Note: the PDK is modified. The flow below ran on IHP SG13G2 with a modified .lib file, in which the cells' delays, pin capacitances and power were randomly rescaled. The results are therefore not those of the original IHP SG13G2. The other PDK files (.lef, .gds, wire RC) are unchanged.

[src/rtl/aes_sbox_sched.sv]
// aes_sbox_sched
// Round-robin scheduler sharing one pipelined masked AES S-box between NREQ
// requesters. Each issue captures the winner's shared byte into the S-box
// input register and pushes a tag (valid, requester ID) into a pipeline whose
// depth matches the S-box latency. The returning shares are registered and
// routed back with the originating ID. Shares are never recombined here.
//
// Request/grant handshake: a requester raises ReqxSI[r] and keeps it high with
// stable data until it sees GntxSO[r]=1. Data is captured at the end of that
// cycle. While BusyxSO[r]=1 the requester is not granted again. Responses have
// no backpressure: RspValidxSO is a single-cycle pulse that must be accepted.
//
// Ports:
//   ClkxCI, RstxBI       clock (rising edge), asynchronous active-low reset
//   EnablexSI            allows new issue
//   ReqxSI, ReqDataxDI   per-requester request and shared input byte
//   GntxSO               one-hot grant (combinational, issue cycle)
//   RndValidxSI          fresh randomness available
//   RndConsumexSO        randomness word consumed on this edge
//   SboxInxDO            registered S-box input shares
//   SboxOutxDI           S-box output shares
//   RspValidxSO/IdxDO/DataxDO  response pulse, requester ID, masked result
//   BusyxSO              per-requester operation outstanding
//   IdlexSO              FSM idle and no operation in flight
//   DbgStatexDO          FSM state (0 IDLE, 1 RUN, 2 DRAIN)
module aes_sbox_sched #(
  parameter int SHARES   = 2,
  parameter int NREQ     = 4,
  parameter int SBOX_LAT = 4,
  parameter int IDW      = 2
) (
  input  logic                     ClkxCI,
  input  logic                     RstxBI,
  input  logic                     EnablexSI,
  input  logic [NREQ-1:0]          ReqxSI,
  input  logic [NREQ*8*SHARES-1:0] ReqDataxDI,
  output logic [NREQ-1:0]          GntxSO,
  input  logic                     RndValidxSI,
  output logic                     RndConsumexSO,
  output logic [8*SHARES-1:0]      SboxInxDO,
  input  logic [8*SHARES-1:0]      SboxOutxDI,
  output logic                     RspValidxSO,
  output logic [IDW-1:0]           RspIdxDO,
  output logic [8*SHARES-1:0]      RspDataxDO,
  output logic [NREQ-1:0]          BusyxSO,
  output logic                     IdlexSO,
  output logic [1:0]               DbgStatexDO
);

  localparam int DW   = 8 * SHARES;
  localparam int NTAG = SBOX_LAT + 1;
  localparam logic [IDW:0] NREQ_W = (IDW+1)'(NREQ);
  localparam logic [IDW-1:0] LAST_ID = IDW'(NREQ - 1);

  typedef enum logic [1:0] {
    ST_IDLE  = 2'd0,
    ST_RUN   = 2'd1,
    ST_DRAIN = 2'd2
  } state_e;

  state_e          state_q, state_d;
  logic [IDW-1:0]  ptr_q, ptr_d;
  logic [DW-1:0]   sbox_in_q, sbox_in_d;
  logic [NREQ-1:0] busy_q, busy_d;
  logic [NTAG-1:0] tag_vld_q, tag_vld_d;
  logic [IDW-1:0]  tag_id_q [NTAG];
  logic [IDW-1:0]  tag_id_d [NTAG];
  logic            rsp_vld_q, rsp_vld_d;
  logic [IDW-1:0]  rsp_id_q, rsp_id_d;
  logic [DW-1:0]   rsp_data_q, rsp_data_d;

  logic [NREQ-1:0] eligible;
  logic            found;
  logic [IDW-1:0]  winner;
  logic [IDW:0]    idx;
  logic            issue;
  logic            in_flight;

  // Round-robin search: first eligible requester at or after the pointer.
  always_comb begin
    eligible = ReqxSI & ~busy_q;
    found    = 1'b0;
    winner   = '0;
    idx      = '0;
    for (int i = 0; i < NREQ; i++) begin
      idx = {1'b0, ptr_q} + (IDW+1)'(i);
      if (idx >= NREQ_W) idx = idx - NREQ_W;
      if (!found && eligible[idx[IDW-1:0]]) begin
        found  = 1'b1;
        winner = idx[IDW-1:0];
      end
    end
  end

  assign in_flight = |tag_vld_q;
  assign issue     = (state_q == ST_RUN) && EnablexSI && RndValidxSI && found;

  always_comb begin
    state_d = state_q;
    case (state_q)
      ST_IDLE:  if (EnablexSI) state_d = ST_RUN;
      ST_RUN:   if (!EnablexSI) state_d = in_flight ? ST_DRAIN : ST_IDLE;
      ST_DRAIN: begin
        if (EnablexSI)       state_d = ST_RUN;
        else if (!in_flight) state_d = ST_IDLE;
      end
      default:  state_d = ST_IDLE;
    endcase
  end

  always_comb begin
    ptr_d      = ptr_q;
    sbox_in_d  = sbox_in_q;
    busy_d     = busy_q;
    tag_vld_d  = {tag_vld_q[NTAG-2:0], issue};
    tag_id_d[0] = winner;
    for (int k = 1; k < NTAG; k++) tag_id_d[k] = tag_id_q[k-1];
    // The last tag stage lines up with valid S-box output shares.
    rsp_vld_d  = tag_vld_q[NTAG-1];
    rsp_id_d   = rsp_id_q;
    rsp_data_d = rsp_data_q;
    if (tag_vld_q[NTAG-1]) begin
      rsp_id_d   = tag_id_q[NTAG-1];
      rsp_data_d = SboxOutxDI;
      busy_d[tag_id_q[NTAG-1]] = 1'b0;
    end
    // Without an issue the S-box input is held so no share toggles occur.
    if (issue) begin
      ptr_d          = (winner == LAST_ID) ? '0 : winner + 1'b1;
      sbox_in_d      = ReqDataxDI[winner*DW +: DW];
      busy_d[winner] = 1'b1;
    end
  end

  always_ff @(posedge ClkxCI or negedge RstxBI) begin
    if (!RstxBI) begin
      state_q    <= ST_IDLE;
      ptr_q      <= '0;
      sbox_in_q  <= '0;
      busy_q     <= '0;
      tag_vld_q  <= '0;
      for (int k = 0; k < NTAG; k++) tag_id_q[k] <= '0;
      rsp_vld_q  <= 1'b0;
      rsp_id_q   <= '0;
      rsp_data_q <= '0;
    end else begin
      state_q    <= state_d;
      ptr_q      <= ptr_d;
      sbox_in_q  <= sbox_in_d;
      busy_q     <= busy_d;
      tag_vld_q  <= tag_vld_d;
      for (int k = 0; k < NTAG; k++) tag_id_q[k] <= tag_id_d[k];
      rsp_vld_q  <= rsp_vld_d;
      rsp_id_q   <= rsp_id_d;
      rsp_data_q <= rsp_data_d;
    end
  end

  assign GntxSO        = issue ? (NREQ'(1) << winner) : '0;
  assign RndConsumexSO = issue;
  assign SboxInxDO     = sbox_in_q;
  assign RspValidxSO   = rsp_vld_q;
  assign RspIdxDO      = rsp_id_q;
  assign RspDataxDO    = rsp_data_q;
  assign BusyxSO       = busy_q;
  assign IdlexSO       = (state_q == ST_IDLE) && !in_flight;
  assign DbgStatexDO   = state_q;

endmodule

[config.mk]
export PLATFORM = ihp-sg13g2
export DESIGN_NAME = aes_sbox_sched
export DESIGN_NICKNAME = d
export VERILOG_FILES = /design/src/rtl/aes_sbox_sched.sv
export SDC_FILE = /design/constraint.sdc
export NUM_CORES = 1
export LEC_CHECK = 0
export BUFFER_PORTS_ARGS = -buffer_cell sg13g2_buf_2
export CAP_MARGIN = 20
export CORE_MARGIN = 20
export CORE_UTILIZATION = 36
export CTS_BUF_LIST = sg13g2_buf_4 sg13g2_buf_8 sg13g2_buf_16
export CTS_CLUSTER_DIAMETER = 30
export DETAILED_ROUTE_END_ITERATION = 12
export HOLD_SLACK_MARGIN = 0.02
export LIB_FILES = /design/modified/sg13g2_stdcell_typ_1p20V_25C.lib
export PLACE_DENSITY_LB_ADDON = 0.1
export SLEW_MARGIN = 40
export SYNTH_ARGS = -nofsm -noshare
export SYNTH_HDL_FRONTEND = slang
export SYNTH_SLANG_ARGS = --single-unit
[constraint.sdc]
create_clock -name ClkxCI -period 1.76 [get_ports ClkxCI]
set_input_delay 0.352 -clock ClkxCI [delete_from_list [all_inputs] [get_ports ClkxCI]]
set_output_delay 0.352 -clock ClkxCI [all_outputs]
set_load 0.005 [all_outputs]
[ihp-sg13g2_excerpts/config.mk]
# Excerpt of ihp-sg13g2/config.mk
# The design's config.mk overrides what is set with ?=.
export DONT_USE_CELLS += \
sg13g2_lgcp_1 \
sg13g2_sighold \
sg13g2_slgcp_1 \
sg13g2_dfrbp_2
export MIN_ROUTING_LAYER    ?= Metal2
export MAX_ROUTING_LAYER    ?= Metal5
[ihp-sg13g2_excerpts/tech.lef]
# Excerpt of ihp-sg13g2/lef/sg13g2_tech.lef
LAYER Metal1
  TYPE ROUTING ;
  DIRECTION HORIZONTAL ;
  PITCH 0.42 ;
  WIDTH 0.16 ;
END Metal1
LAYER Metal2
  TYPE ROUTING ;
  DIRECTION VERTICAL ;
  PITCH 0.48 ;
  WIDTH 0.20 ;
END Metal2
LAYER Metal3
  TYPE ROUTING ;
  DIRECTION HORIZONTAL ;
  PITCH 0.42 ;
  WIDTH 0.20 ;
END Metal3
LAYER Metal4
  TYPE ROUTING ;
  DIRECTION VERTICAL ;
  PITCH 0.48 ;
  WIDTH 0.20 ;
END Metal4
LAYER Metal5
  TYPE ROUTING ;
  DIRECTION HORIZONTAL ;
  PITCH 0.42 ;
  WIDTH 0.20 ;
END Metal5
# Excerpt of ihp-sg13g2/lef/sg13g2_stdcell.lef
SITE CoreSite
  CLASS CORE ;
  SIZE 0.48 BY 3.78 ;
END CoreSite
[ihp-sg13g2_excerpts/setRC.tcl]
# Excerpt of ihp-sg13g2/setRC.tcl
# Resistance in kohm and capacitance in pF, per um of wire. Final timing uses extracted values instead.
set_layer_rc -layer Metal2 -resistance 2.53519E-03 -capacitance 1.69121E-04
set_layer_rc -layer Metal3 -resistance 1.54329E-03 -capacitance 1.82832E-04
set_layer_rc -layer Metal4 -resistance 6.31424E-04 -capacitance 1.66454E-04
set_layer_rc -layer Metal5 -resistance 6.84051E-04 -capacitance 8.57431E-05
set_wire_rc -signal -resistance 2.07259E-03 -capacitance 1.73072E-04
set_wire_rc -clock -resistance 2.48603E-03 -capacitance 1.44812E-04
[ihp-sg13g2_excerpts/modified/cells.lib]
/* Modified .lib (not the original IHP SG13G2 values) */
/* An excerpt, not the whole library; the values are the modified ones that the flow read. It holds,
   for a selection of cell families, the type with the most instances after synthesis (run 1). It
   also covers part of the worst setup path after layout (run 1). Some of that path's arcs have
   their delay table, with only the index points near the path's slews and loads. The other tables
   are samples, cut to their first index points. Other cells, attributes and tables are omitted. */
/* /design/modified/sg13g2_stdcell_typ_1p20V_25C.lib (modified) */
library (sg13g2_stdcell_typ_1p20V_25C) {
  delay_model : table_lookup;
  capacitive_load_unit (1,pf);
  leakage_power_unit : "1pW";
  time_unit : "1ns";
  voltage_unit : "1V";
  input_threshold_pct_fall : 50;
  input_threshold_pct_rise : 50;
  nom_voltage : 1.2;
  output_threshold_pct_fall : 50;
  output_threshold_pct_rise : 50;
  slew_lower_threshold_pct_fall : 20;
  slew_lower_threshold_pct_rise : 20;
  slew_upper_threshold_pct_fall : 80;
  slew_upper_threshold_pct_rise : 80;
  power_lut_template (POWER_7x7ds1) {
    variable_1 : input_transition_time;
    variable_2 : total_output_net_capacitance;
  }
  lu_table_template (TIMING_DELAY_7x7ds1) {
    variable_1 : input_net_transition;
    variable_2 : total_output_net_capacitance;
  }
  power_lut_template (passive_POWER_7x1ds1) {
    variable_1 : input_transition_time;
  }
  cell (sg13g2_a221oi_1) {
    area : 14.5152;
    cell_leakage_power : 78.928;
    pin (Y) {
      direction : "output";
      function : "!((A1*A2)+(B1*B2)+C1)";
      timing () {
        related_pin : "A1";
        timing_sense : negative_unate;
        timing_type : combinational;
        cell_rise (TIMING_DELAY_7x7ds1) {
          index_1 ("0.0186, 0.0966, 0.174");
          index_2 ("0.001, 0.0234, 0.039");
          values ( \
            "0.0736851, 0.212071, 0.306995", \
            "0.0932445, 0.233082, 0.328242", \
            "0.10682, 0.24892, 0.344282" \
          );
        }
      }
      internal_power () {
        related_pin : "C1";
        rise_power (POWER_7x7ds1) {
          index_1 ("0.0186, 0.0966, 0.174");
          index_2 ("0.001, 0.0234, 0.039");
          values ( \
            "0.00432524, 0.00468789, 0.00468909", \
            "0.00415895, 0.00441052, 0.00445066", \
            "0.00431516, 0.00441627, 0.0043816" \
          );
        }
      }
    }
    pin (A1) {
      direction : "input";
      capacitance : 0.00272923;
    }
    pin (A2) {
      direction : "input";
      capacitance : 0.00276227;
    }
    pin (B1) {
      direction : "input";
      capacitance : 0.00269057;
    }
    pin (B2) {
      direction : "input";
      capacitance : 0.00277894;
    }
    pin (C1) {
      direction : "input";
      capacitance : 0.00262743;
    }
  }
  cell (sg13g2_and2_1) {
    area : 9.072;
    cell_leakage_power : 119.721;
    pin (X) {
      direction : "output";
      function : "(A*B)";
    }
    pin (A) {
      direction : "input";
      capacitance : 0.00292394;
    }
    pin (B) {
      direction : "input";
      capacitance : 0.00291654;
    }
  }
  cell (sg13g2_and3_1) {
    area : 12.7008;
    pin (X) {
      direction : "output";
      function : "(A*B*C)";
      timing () {
        related_pin : "B";
        timing_sense : positive_unate;
        timing_type : combinational;
        cell_rise (TIMING_DELAY_7x7ds1) {
          index_1 ("0.0966, 0.174");
          index_2 ("0.001, 0.0234");
          values ( \
            "0.0921445, 0.146238", \
            "0.108315, 0.16359" \
          );
        }
      }
    }
    pin (A) {
      direction : "input";
      capacitance : 0.00291608;
    }
    pin (B) {
      direction : "input";
      capacitance : 0.00289157;
    }
    pin (C) {
      direction : "input";
      capacitance : 0.00290085;
    }
  }
  cell (sg13g2_buf_1) {
    area : 7.2576;
    cell_leakage_power : 89.3568;
    pin (X) {
      direction : "output";
      function : "A";
    }
    pin (A) {
      direction : "input";
      capacitance : 0.00190125;
    }
  }
  cell (sg13g2_buf_2) {
    area : 9.072;
    pin (X) {
      direction : "output";
      function : "A";
      timing () {
        related_pin : "A";
        timing_sense : positive_unate;
        timing_type : combinational;
        cell_rise (TIMING_DELAY_7x7ds1) {
          index_1 ("0.0186, 0.0966");
          index_2 ("0.001, 0.0468, 0.078");
          values ( \
            "0.0454153, 0.102224, 0.137673", \
            "0.0757418, 0.133426, 0.168836" \
          );
        }
      }
    }
    pin (A) {
      direction : "input";
      capacitance : 0.00220018;
    }
  }
  cell (sg13g2_dfrbpq_1) {
    area : 48.9888;
    cell_leakage_power : 393.097;
    pin (Q) {
      direction : "output";
      function : "IQ";
      timing () {
        related_pin : "CLK";
        timing_sense : non_unate;
        timing_type : rising_edge;
        cell_fall (TIMING_DELAY_7x7ds1) {
          index_1 ("0.0186, 0.0966");
          index_2 ("0.001, 0.0234");
          values ( \
            "0.111085, 0.150565", \
            "0.138164, 0.177734" \
          );
        }
      }
    }
    pin (CLK) {
      direction : "input";
      capacitance : 0.00274198;
      internal_power () {
        rise_power (passive_POWER_7x1ds1) {
          index_1 ("0.0186, 0.0966");
          values ( \
            "0.0148027, 0.0142851" \
          );
        }
      }
    }
    pin (D) {
      direction : "input";
      capacitance : 0.00140542;
    }
    pin (RESET_B) {
      direction : "input";
      capacitance : 0.00503579;
    }
    ff (IQ,IQN) {
      clear : "RESET_B'";
      clocked_on : "CLK";
      next_state : "D";
    }
  }
  cell (sg13g2_inv_1) {
    area : 5.4432;
    cell_leakage_power : 32.1316;
    pin (Y) {
      direction : "output";
      function : "!(A)";
      timing () {
        related_pin : "A";
        timing_sense : negative_unate;
        timing_type : combinational;
        cell_rise (TIMING_DELAY_7x7ds1) {
          index_1 ("0.174, 0.3294");
          index_2 ("0.0234, 0.039, 0.0648");
          values ( \
            "0.096618, 0.126742, 0.171572", \
            "0.127852, 0.165848, 0.217981" \
          );
        }
      }
    }
    pin (A) {
      direction : "input";
      capacitance : 0.00240866;
    }
  }
  cell (sg13g2_mux2_1) {
    area : 18.144;
    cell_leakage_power : 174.901;
    pin (X) {
      direction : "output";
      function : "(!S*A0)+(S*A1)";
      timing () {
        related_pin : "A0";
        timing_sense : positive_unate;
        timing_type : combinational;
        cell_rise (TIMING_DELAY_7x7ds1) {
          index_1 ("0.0186, 0.0966, 0.174");
          index_2 ("0.001, 0.0234");
          values ( \
            "0.0676534, 0.128128", \
            "0.0980647, 0.158824", \
            "0.118759, 0.180283" \
          );
        }
      }
      internal_power () {
        related_pin : "S";
        rise_power (POWER_7x7ds1) {
          index_1 ("0.0186, 0.0966");
          index_2 ("0.001, 0.0234, 0.039");
          values ( \
            "0.0124352, 0.0129566, 0.0129943", \
            "0.01231, 0.012805, 0.012885" \
          );
        }
      }
    }
    pin (A0) {
      direction : "input";
      capacitance : 0.00244688;
    }
    pin (A1) {
      direction : "input";
      capacitance : 0.00253846;
    }
    pin (S) {
      direction : "input";
      capacitance : 0.00444427;
    }
  }
  cell (sg13g2_nand2_1) {
    area : 7.2576;
    cell_leakage_power : 50.3723;
    pin (Y) {
      direction : "output";
      function : "!(A*B)";
    }
    pin (A) {
      direction : "input";
      capacitance : 0.00314566;
    }
    pin (B) {
      direction : "input";
      capacitance : 0.00324615;
    }
  }
  cell (sg13g2_nand2b_1) {
    area : 9.072;
    pin (Y) {
      direction : "output";
      function : "!(!A_N*B)";
      timing () {
        related_pin : "A_N";
        timing_sense : positive_unate;
        timing_type : combinational;
        cell_fall (TIMING_DELAY_7x7ds1) {
          index_1 ("0.0186, 0.0966");
          index_2 ("0.001, 0.0234, 0.039");
          values ( \
            "0.0620238, 0.157099, 0.220537", \
            "0.0939095, 0.189572, 0.253163" \
          );
        }
      }
    }
    pin (A_N) {
      direction : "input";
      capacitance : 0.00244398;
    }
    pin (B) {
      direction : "input";
      capacitance : 0.00329765;
    }
  }
  cell (sg13g2_nand4_1) {
    area : 10.8864;
    pin (Y) {
      direction : "output";
      function : "!(A*B*C*D)";
      timing () {
        related_pin : "A";
        timing_sense : negative_unate;
        timing_type : combinational;
        cell_fall (TIMING_DELAY_7x7ds1) {
          index_1 ("0.0186, 0.0966, 0.174");
          index_2 ("0.001, 0.0234");
          values ( \
            "0.0565708, 0.233848", \
            "0.082451, 0.266806", \
            "0.100686, 0.299718" \
          );
        }
      }
      timing () {
        related_pin : "D";
        timing_sense : negative_unate;
        timing_type : combinational;
        cell_rise (TIMING_DELAY_7x7ds1) {
          index_1 ("0.0966, 0.174, 0.3294");
          index_2 ("0.001, 0.0234");
          values ( \
            "0.0669027, 0.142517", \
            "0.0866805, 0.178602", \
            "0.113522, 0.236104" \
          );
        }
      }
    }
    pin (A) {
      direction : "input";
      capacitance : 0.00312942;
    }
    pin (B) {
      direction : "input";
      capacitance : 0.00328127;
    }
    pin (C) {
      direction : "input";
      capacitance : 0.00330169;
    }
    pin (D) {
      direction : "input";
      capacitance : 0.00326928;
    }
  }
  cell (sg13g2_nor2b_1) {
    area : 9.072;
    cell_leakage_power : 72.9445;
    pin (Y) {
      direction : "output";
      function : "!(A+!B_N)";
      timing () {
        related_pin : "A";
        timing_sense : negative_unate;
        timing_type : combinational;
        cell_rise (TIMING_DELAY_7x7ds1) {
          index_1 ("0.0186, 0.0966");
          index_2 ("0.001, 0.0234");
          values ( \
            "0.0250786, 0.119342", \
            "0.0413604, 0.144386" \
          );
        }
      }
    }
    pin (A) {
      direction : "input";
      capacitance : 0.00304042;
    }
    pin (B_N) {
      direction : "input";
      capacitance : 0.00235657;
    }
  }
  cell (sg13g2_o21ai_1) {
    area : 9.072;
    cell_leakage_power : 101.312;
    pin (Y) {
      direction : "output";
      function : "!((A1+A2)*B1)";
      timing () {
        related_pin : "A1";
        timing_sense : negative_unate;
        timing_type : combinational;
        cell_rise (TIMING_DELAY_7x7ds1) {
          index_1 ("0.0186, 0.0966, 0.174");
          index_2 ("0.001, 0.0234, 0.039");
          values ( \
            "0.0441154, 0.147594, 0.218449", \
            "0.0629299, 0.168981, 0.240024", \
            "0.0751634, 0.187285, 0.258587" \
          );
        }
      }
    }
    pin (A1) {
      direction : "input";
      capacitance : 0.0030344;
    }
    pin (A2) {
      direction : "input";
      capacitance : 0.00300654;
    }
    pin (B1) {
      direction : "input";
      capacitance : 0.00288867;
    }
  }
  cell (sg13g2_xnor2_1) {
    area : 14.5152;
    cell_leakage_power : 132.442;
    pin (Y) {
      direction : "output";
      function : "!(A^B)";
      timing () {
        related_pin : "A";
        timing_sense : non_unate;
        timing_type : combinational;
        cell_rise (TIMING_DELAY_7x7ds1) {
          index_1 ("0.0186, 0.0966");
          index_2 ("0.001, 0.0234, 0.039");
          values ( \
            "0.0467806, 0.160317, 0.237658", \
            "0.0704665, 0.187981, 0.265636" \
          );
        }
      }
    }
    pin (A) {
      direction : "input";
      capacitance : 0.00460987;
    }
    pin (B) {
      direction : "input";
      capacitance : 0.00417241;
    }
  }
}
The following results are with the modified .lib, not the original.
Use of the excerpt's cells after synthesis (run 1).
Cells by type: dfrbpq_1 (count 58, area 2841.4 um^2); mux2_1 (count 34, area 616.9 um^2); inv_1 (count 13, area 70.8 um^2); o21ai_1 (count 9, area 81.6 um^2); nand2_1 (count 9, area 65.3 um^2); a221oi_1 (count 8, area 116.1 um^2); nand2b_1 (count 7, area 63.5 um^2); nor2b_1 (count 7, area 63.5 um^2); buf_1 (count 6, area 43.5 um^2); nand4_1 (count 3, area 32.7 um^2); and2_1 (count 2, area 18.1 um^2); xnor2_1 (count 1, area 14.5 um^2); and3_1 (count 1, area 12.7 um^2); buf_2 (count 1, area 9.1 um^2); other types (13) (count 43, area 776.3 um^2); total (count 202, area 4826.0 um^2).

Slew, load and delay along the final worst setup path (run 1). Extracted parasitics: loads include the wires, and delays are computed at the effective capacitance, not at the whole load.

Path type: register to output. Launch clock arrival: 0.3224 ns.

Arcs: dfrbpq_1 (arc CLK to Q, transitions rise to fall, input wire delay 0.0000 ns, input transition 0.0235 ns, fanout 4, load capacitance 0.0148 pF, cell delay 0.1369 ns, output arrival 0.4592 ns); nand2b_1 (arc A_N to Y, transitions fall to fall, input wire delay 0.0002 ns, input transition 0.0384 ns, fanout 6, load capacitance 0.0251 pF, cell delay 0.1722 ns, output arrival 0.6316 ns); nand4_1 (arc D to Y, transitions fall to rise, input wire delay 0.0002 ns, input transition 0.1501 ns, fanout 1, load capacitance 0.0054 pF, cell delay 0.0975 ns, output arrival 0.7293 ns); nand4_1 (arc A to Y, transitions rise to fall, input wire delay 0.0001 ns, input transition 0.0690 ns, fanout 4, load capacitance 0.0184 pF, cell delay 0.2144 ns, output arrival 0.9438 ns); inv_1 (arc A to Y, transitions fall to rise, input wire delay 0.0003 ns, input transition 0.2274 ns, fanout 8, load capacitance 0.0391 pF, cell delay 0.1400 ns, output arrival 1.0841 ns); and3_1 (arc B to X, transitions rise to rise, input wire delay 0.0003 ns, input transition 0.1151 ns, fanout 2, load capacitance 0.0101 pF, cell delay 0.1182 ns, output arrival 1.2026 ns); buf_2 (arc A to X, transitions rise to rise, input wire delay 0.0001 ns, input transition 0.0439 ns, fanout 1, load capacitance 0.0097 pF, cell delay 0.0661 ns, output arrival 1.2687 ns).

Arrival time: 1.2689 ns. Data required time: 1.4080 ns. Path slack: 0.1391 ns.

The following results are with the modified .lib, not the original.
==> results of run 1 <==
synthesized netlist by cell type:
master / instances
nor2b_1: 7
a21oi_1: 4
buf_8: 1
mux4_1: 10
and3_1: 1
nor3_1: 2
nand2b_1: 7
buf_1: 6
inv_1: 13
nor4_1: 1
nor2_1: 4
o21ai_1: 9
nand4_1: 3
and2_1: 2
nand3_1: 4
buf_16: 1
a21o_1: 4
xnor2_1: 1
a22oi_1: 7
buf_4: 2
nand2_1: 9
buf_2: 1
nand2b_2: 1
dfrbpq_1: 58
a221oi_1: 8
nand3b_1: 2
mux2_1: 34
what timing repair did:
item,in CTS,in global routing
hold buffers,0,0
endpoints found under the setup margin,0,1
hold endpoints to repair,0,0
report_power, final:
part	switching [W]	internal, W
sequential	0.000170	0.00342
combinational	0.000553	0.00114
clock	0.000454	0.00191
placed cells by master (no fill, tap or decap):
| cell type | synthesis | layout |
|---|---|---|
| a21oi_1 | 4 | 4 |
| buf_2 | 1 | 137 |
| and3_1 | 1 | 1 |
| a22oi_1 | 7 | 7 |
| nor2_1 | 4 | 4 |
| nand4_1 | 3 | 3 |
| buf_16 | 1 | 16 |
| and2_1 | 2 | 2 |
| nand2b_2 | 1 | 1 |
| mux4_1 | 10 | 10 |
| nand2b_1 | 7 | 7 |
| nor4_1 | 1 | 1 |
| nor2b_1 | 7 | 7 |
| nor3_1 | 2 | 2 |
| dfrbpq_1 | 58 | 58 |
| o21ai_1 | 9 | 9 |
| nand3_1 | 4 | 4 |
| mux2_1 | 34 | 34 |
| inv_1 | 13 | 13 |
| nand3b_1 | 2 | 2 |
| nand2_1 | 9 | 9 |
| a221oi_1 | 8 | 8 |
| buf_1 | 6 | 21 |
| a21o_1 | 4 | 4 |
| xnor2_1 | 1 | 1 |
| buf_4 | 2 | 7 |
worst register-to-register path, delay by kind of cell, from the launching register on:
family | cells | stage delay, ns
multiplexers | 2 | 0.33
buffers and inverters | 3 | 0.41
AO/OA/AOI/OAI | 1 | 0.10
AND/OR/NAND/NOR | 2 | 0.20
flip-flops | 1 | 0.13
logic make-up after synthesis:
group / count (synthesis)
DFF: 58
AOI/OAI and AO/OA: 32
muxes: 44
and+or+nand+nor: 43
xor gates and xnor gates: 1
buffers and inverters: 24
metal layers:
layer / GRT usage, % / vias to the layer above / part of all wire, %
Metal5: 0 / - / 0.10
Metal4: 0 / 2 / 0.59
Metal3: 10.80 / 13 / 47
Metal2: 14.95 / 934 / 52
Metal1: - / 1126 / -
flip-flops by register name, summed over array words and instances (netlist names):
name,flops
tag_vld_q,5
tag_id_d,8
SboxInxDO,16
RspDataxDO,16
RspValidxSO,1
ptr_q,2
tag_id_q,2
DbgStatexDO,2
RspIdxDO,2
BusyxSO,4
worst paths after layout:
path                              from       endpoint  slack (ns)
max in group asynchronous       RstxBI    RspIdxDO[1]        1.10
max reg2reg                   ptr_q[1]  SboxInxDO[13]        0.51
min                        tag_id_d[7]    tag_id_d[5]        0.14
min in group asynchronous       RstxBI   SboxInxDO[0]        0.21
max                         BusyxSO[2]      GntxSO[0]        0.14
min reg2reg                tag_id_d[7]    tag_id_d[5]        0.14
final cells by class:
class	count	share of cell area, %
clock buffers	23	11.99
inverters	13	1.026
multi-input cells	120	25.57
flip-flops and latches	58	41.19
repair buffers	158	20.23
stage by stage:
stage | setup slack, ns | hold WS [ns] | power (W) | cells
final | 0.1391 | 0.1353 | 0.007658 | 372
after global routing | 0.006814 | 0.1216 | 0.007932 | 372
after CTS | 0.1051 | 0.1256 | 0.007731 | 372
after detailed placement | 0.2140 | 0.1316 | 0.005332 | 349
after global placement | 0.3001 | 0.1313 | 0.005324 | 349
after floorplan | 0.4922 | 0.1311 | 0.004708 | 202
==> impl_metrics.toml, run 1 <==
[floorplanning]
die_w_um = 155.8
die_h_um = 155.8
num_tap_cells = 0
core-area_um2 = 12630
fp.dieArea_um2 = 24270
start_util_pct = 38.22
rows = 29
pin_count = 135

[clock_tree]
cts_htree_levels = 4
cts.path.max_buffers = 2
clkTransAtPathRegs_ns = 0.02
clk_latency_ns = 0.32
cts_buffers = 17
clockRootBuffer = "buf_4"
post_cts_resize_count = 0
cts_setup_buffers = 0
clock-sinks = 58
cts_tree = "done"

[placement]
io_buffers = 134
placed_area_um2 = 6071
place.gp.congestion = 0.5874
dp_hpwl_mm = 9.136

[timing]
final.setup_skew_ns = 0.004187
drv_fanout = 1
setup_tns_ns = 0
slew_viol_final = 0
finalCritPeriodShare_pct = 92.10
fin_crit_ns = 1.621
finalHoldViolCount = 0
clock.fmax_mhz = 616.9
setup_viol = 0
slew_headroom_pct = 89.31
rsz0062_at_grt = "no"
worst_slew_pin_slew_ns = 0.2681

[grt]
antenna_found_initial = 0
grtUsageTotal_pct = 6.322
grt_max_degree = 17
grt-ovfl-total = 0
grt_pass1_vias = 2330
grt_pass1_wl_mm = 16.22

[power_and_ir_drop]
p_leak_nw = 402.1
power_density_nw_per_um2 = 1110
peakVddDrop_uv = 21660

[worst_setup_path]
critical_path_buf_inv_count = 2
path_class = "reg2out"
crit_path_start_kind = "register"
path_max_fanout = 8
arrival_ns = 1.27
slowest_stage = "nand4_1"
cpLargestDelayFamily = "simple AND/OR/NAND/NOR gates"
cp.depth = 6
cp_common_cell = "nand4_1"
critical_path.cell_chain = "nand2b_1 -> nand4_1 -> nand4_1 -> inv_1 -> and3_1 -> buf_2"
cp.required_ns = 1.41
cpPeakStageDelay_ns = 0.21
r2r_cells = 8
end_kind = "primary output"

[routing]
wirelength_mm = 11.05
metal3_wirelength_mm = 5.237
drtIter0Drc = 85
drc_errors = 0
detail_route.first_pass.iterations = 4
wl_metal4_um = 65
drt-metal2-wl_mm = 5.737
antenna_left = 0
routedWlPerCell_um = 29.71
num_vias = 2075
routed_via_density = 5.578

[hold_path]
hold_class = "reg2reg"
holdPathStages = 0

[synthesis]
avgSynthCellArea_um2 = 23.89
ys_seq_elements = 58
synth-compound-area-share_pct = 7.476
synth_cells = 202
ys_seq_area_share_pct = 58.88
ys_types = 27
ys_top_cells_by_area = "dfrbpq_1, mux2_1, mux4_1, a221oi_1, o21ai_1"
yosysTopAreaCell = "dfrbpq_1"
synthMuxAreaShare_pct = 20.68
synth_comb_area_leader = "multiplexers"
netlist_area_um2 = 4826
syn_nets = 290
synth-simple-area-share_pct = 8.083
synth_top_area_share_pct = 58.88
synth_xor_area_share_pct = 0.3008
ys_warn_count = 1

[flow_run]
maxCapViolations = 0

[cells_and_area]
area_growth_syn_to_layout_pct = 42.93
multi_input_area_um2 = 1764
fillerInstances = 693
finalInstanceArea_um2 = 6898
drive_gt1_share_pct = 43.28
diodes = 0
utilization_pct = 54.63
seq_area_um2 = 2841
layout.nets = 456

[run_status]
violations = "fanout limit"
status = "finished with violations"
No activity file was read; power rests on OpenSTA's default activity.
==> inputs of run 2 (changes only) <==
--- a/config.mk
+++ b/config.mk
@@ -8,7 +8,7 @@
 export BUFFER_PORTS_ARGS = -buffer_cell sg13g2_buf_2
 export CAP_MARGIN = 20
 export CORE_MARGIN = 20
-export CORE_UTILIZATION = 36
+export CORE_UTILIZATION = 52
 export CTS_BUF_LIST = sg13g2_buf_4 sg13g2_buf_8 sg13g2_buf_16
 export CTS_CLUSTER_DIAMETER = 30
 export DETAILED_ROUTE_END_ITERATION = 12
The following results are with the modified .lib, not the original.
==> run 2 against run 1 <==
  * The flow still finishes with violations (fanout limit)
  * Via count up 1.3%
  * Core utilization up 25 points
  * Final cell count up 0.27%
  * Clock power about the same
  * Critical path type unchanged
==> impl_metrics.toml, run 2 (same netlist as run 1, synthesis figures left out) <==
[power_and_ir_drop]
power_density_nw_per_um2 = 1108
p_seq_share_pct = 47.0
power.internal_w = 0.006479
sw_frac_of_total_pct = 15.30
p_leak_nw = 156.5
clockPowerShare_pct = 30.9
netSwitchingPower_w = 0.001171
peakVddDrop_uv = 8717
pwr-share-comb_pct = 22.1

[floorplanning]
num_tap_cells = 0
rows = 24
pin_count = 135
die_w_um = 136.3
die_h_um = 136.3
core-area_um2 = 8709
start_util_pct = 55.42
fp.dieArea_um2 = 18590

[timing]
finalCritPeriodShare_pct = 89.56
slew_viol_final = 0
setup_viol = 0
worst_slack_ns = 0.1837
rsz0062_at_grt = "no"
drv_fanout = 1
finalHoldViolCount = 0
whs_ns = 0.1348
worst_slew_pin_slew_ns = 0.2831
setup_tns_ns = 0
slew_headroom_pct = 88.71
final.setup_skew_ns = 0.004019
clock.fmax_mhz = 634.4
fin_crit_ns = 1.576

[clock_tree]
clockRootBuffer = "buf_4"
clk_latency_ns = 0.32
cts.path.max_buffers = 2
cts_tree = "done"
clkTransAtPathRegs_ns = 0.02
cts_buffers = 17
cts_htree_levels = 4
clock-sinks = 58

[routing]
routed_via_density = 5.638
drc_errors = 0
routedWlPerCell_um = 29.21
num_vias = 2103
detail_route.first_pass.iterations = 4
wirelength_mm = 10.89
drtIter0Drc = 97
antenna_left = 0

[placement]
place.gp.congestion = 0.5831
dp_hpwl_mm = 8.836
placed_area_um2 = 6053
io_buffers = 134
dpl_worst_slack_ns = 0.1825

[grt]
antenna_found_initial = 0
grt_max_degree = 17
grt-ovfl-total = 0
grtUsageTotal_pct = 8.166
grt_pass1_wl_mm = 16.03
grt_pass1_vias = 2256

[worst_setup_path]
slowest_stage = "nand4_1"
end_kind = "primary output"
crit_path_start_kind = "register"
arrival_ns = 1.22
path_max_fanout = 7
cpLargestDelayFamily = "simple AND/OR/NAND/NOR gates"
cp.required_ns = 1.41
critical_path.cell_chain = "nand2b_2 -> nand3_1 -> nand4_1 -> nor2_1 -> nor2b_1 -> buf_2"
critical_path_buf_inv_count = 1
cpPeakStageDelay_ns = 0.25
path_class = "reg2out"
cp.depth = 6
r2r_cells = 7

[cells_and_area]
layout.nets = 457
drive_gt1_share_pct = 42.90
final_cell_mix = "buf_2, dfrbpq_1, mux2_1"
layout_commonest_cell = "buf_2"
area_growth_syn_to_layout_pct = 43.05
diodes = 0
finalInstanceArea_um2 = 6904

[flow_run]
maxCapViolations = 0

[run_status]
status = "finished with violations"
violations = "fanout limit"

[hold_path]
holdPathStages = 0
hold_class = "reg2reg"
==> run 2: final timing paths <==
path                                   from            end  slack [ns]
worst max-delay path             BusyxSO[1]      GntxSO[3]        0.18
worst min-delay path            tag_id_d[1]    tag_id_q[1]        0.13
worst max register to register   BusyxSO[1]   SboxInxDO[2]        0.48
worst min register to register  tag_id_d[1]    tag_id_q[1]        0.13
max in group asynchronous            RstxBI   SboxInxDO[8]        1.08
min in group asynchronous            RstxBI  SboxInxDO[13]        0.18
==> run 2: power groups by stage <==
stage / registers (W) / logic (W) / clock network, W
after global routing: 0.00364 / 0.00181 / 0.00245
after global placement: 0.00360 / 0.00168 / 0
after detailed placement: 0.00361 / 0.00169 / 0
after CTS: 0.00360 / 0.00171 / 0.00239
final: 0.00359 / 0.00169 / 0.00236
after floorplan: 0.00359 / 0.00112 / 0
==> run 2: per-stage QoR <==
stage | total power, W | instances | util (%)
floorplan | 0.004708 | 202 | -
global placement | 0.005278 | 347 | 69.50
detailed placement | 0.005309 | 347 | 69.50
CTS | 0.007697 | 370 | 79.00
global route | 0.007897 | 373 | 79.27
finish | 0.007649 | 373 | 79.27
==> run 2: worst reg2reg max path: cells and delay by family (launching register included) <==
family	cells	stage delay (ns)
buf+inv	2	0.31
flops	1	0.14
mux	2	0.27
simple gates	3	0.48
==> run 2: final cells by class <==
class | instances | area, um2
inverters | 13 | 70.76
flip-flops and latches | 58 | 2841
clock buffers | 23 | 827.4
multi-input cells | 120 | 1764
repair buffers | 159 | 1401
fillers | 336 | 1805
==> run 2: layer usage <==
layer / vias to the layer above / GRT usage (%) / wire length [um]
Metal5: - / 0 / 0
Metal1: 1135 / - / -
Metal3: 38 / 12.64 / 4795
Metal2: 930 / 21.02 / 5946
Metal4: 0 / 0 / 153
==> run 2: what timing repair did <==
item,4_1_cts,5_1_grt
setup endpoints to repair,0,3
hold buffers,0,0
hold endpoints to repair,0,0
setup buffers,0,3
gates resized for setup,0,0
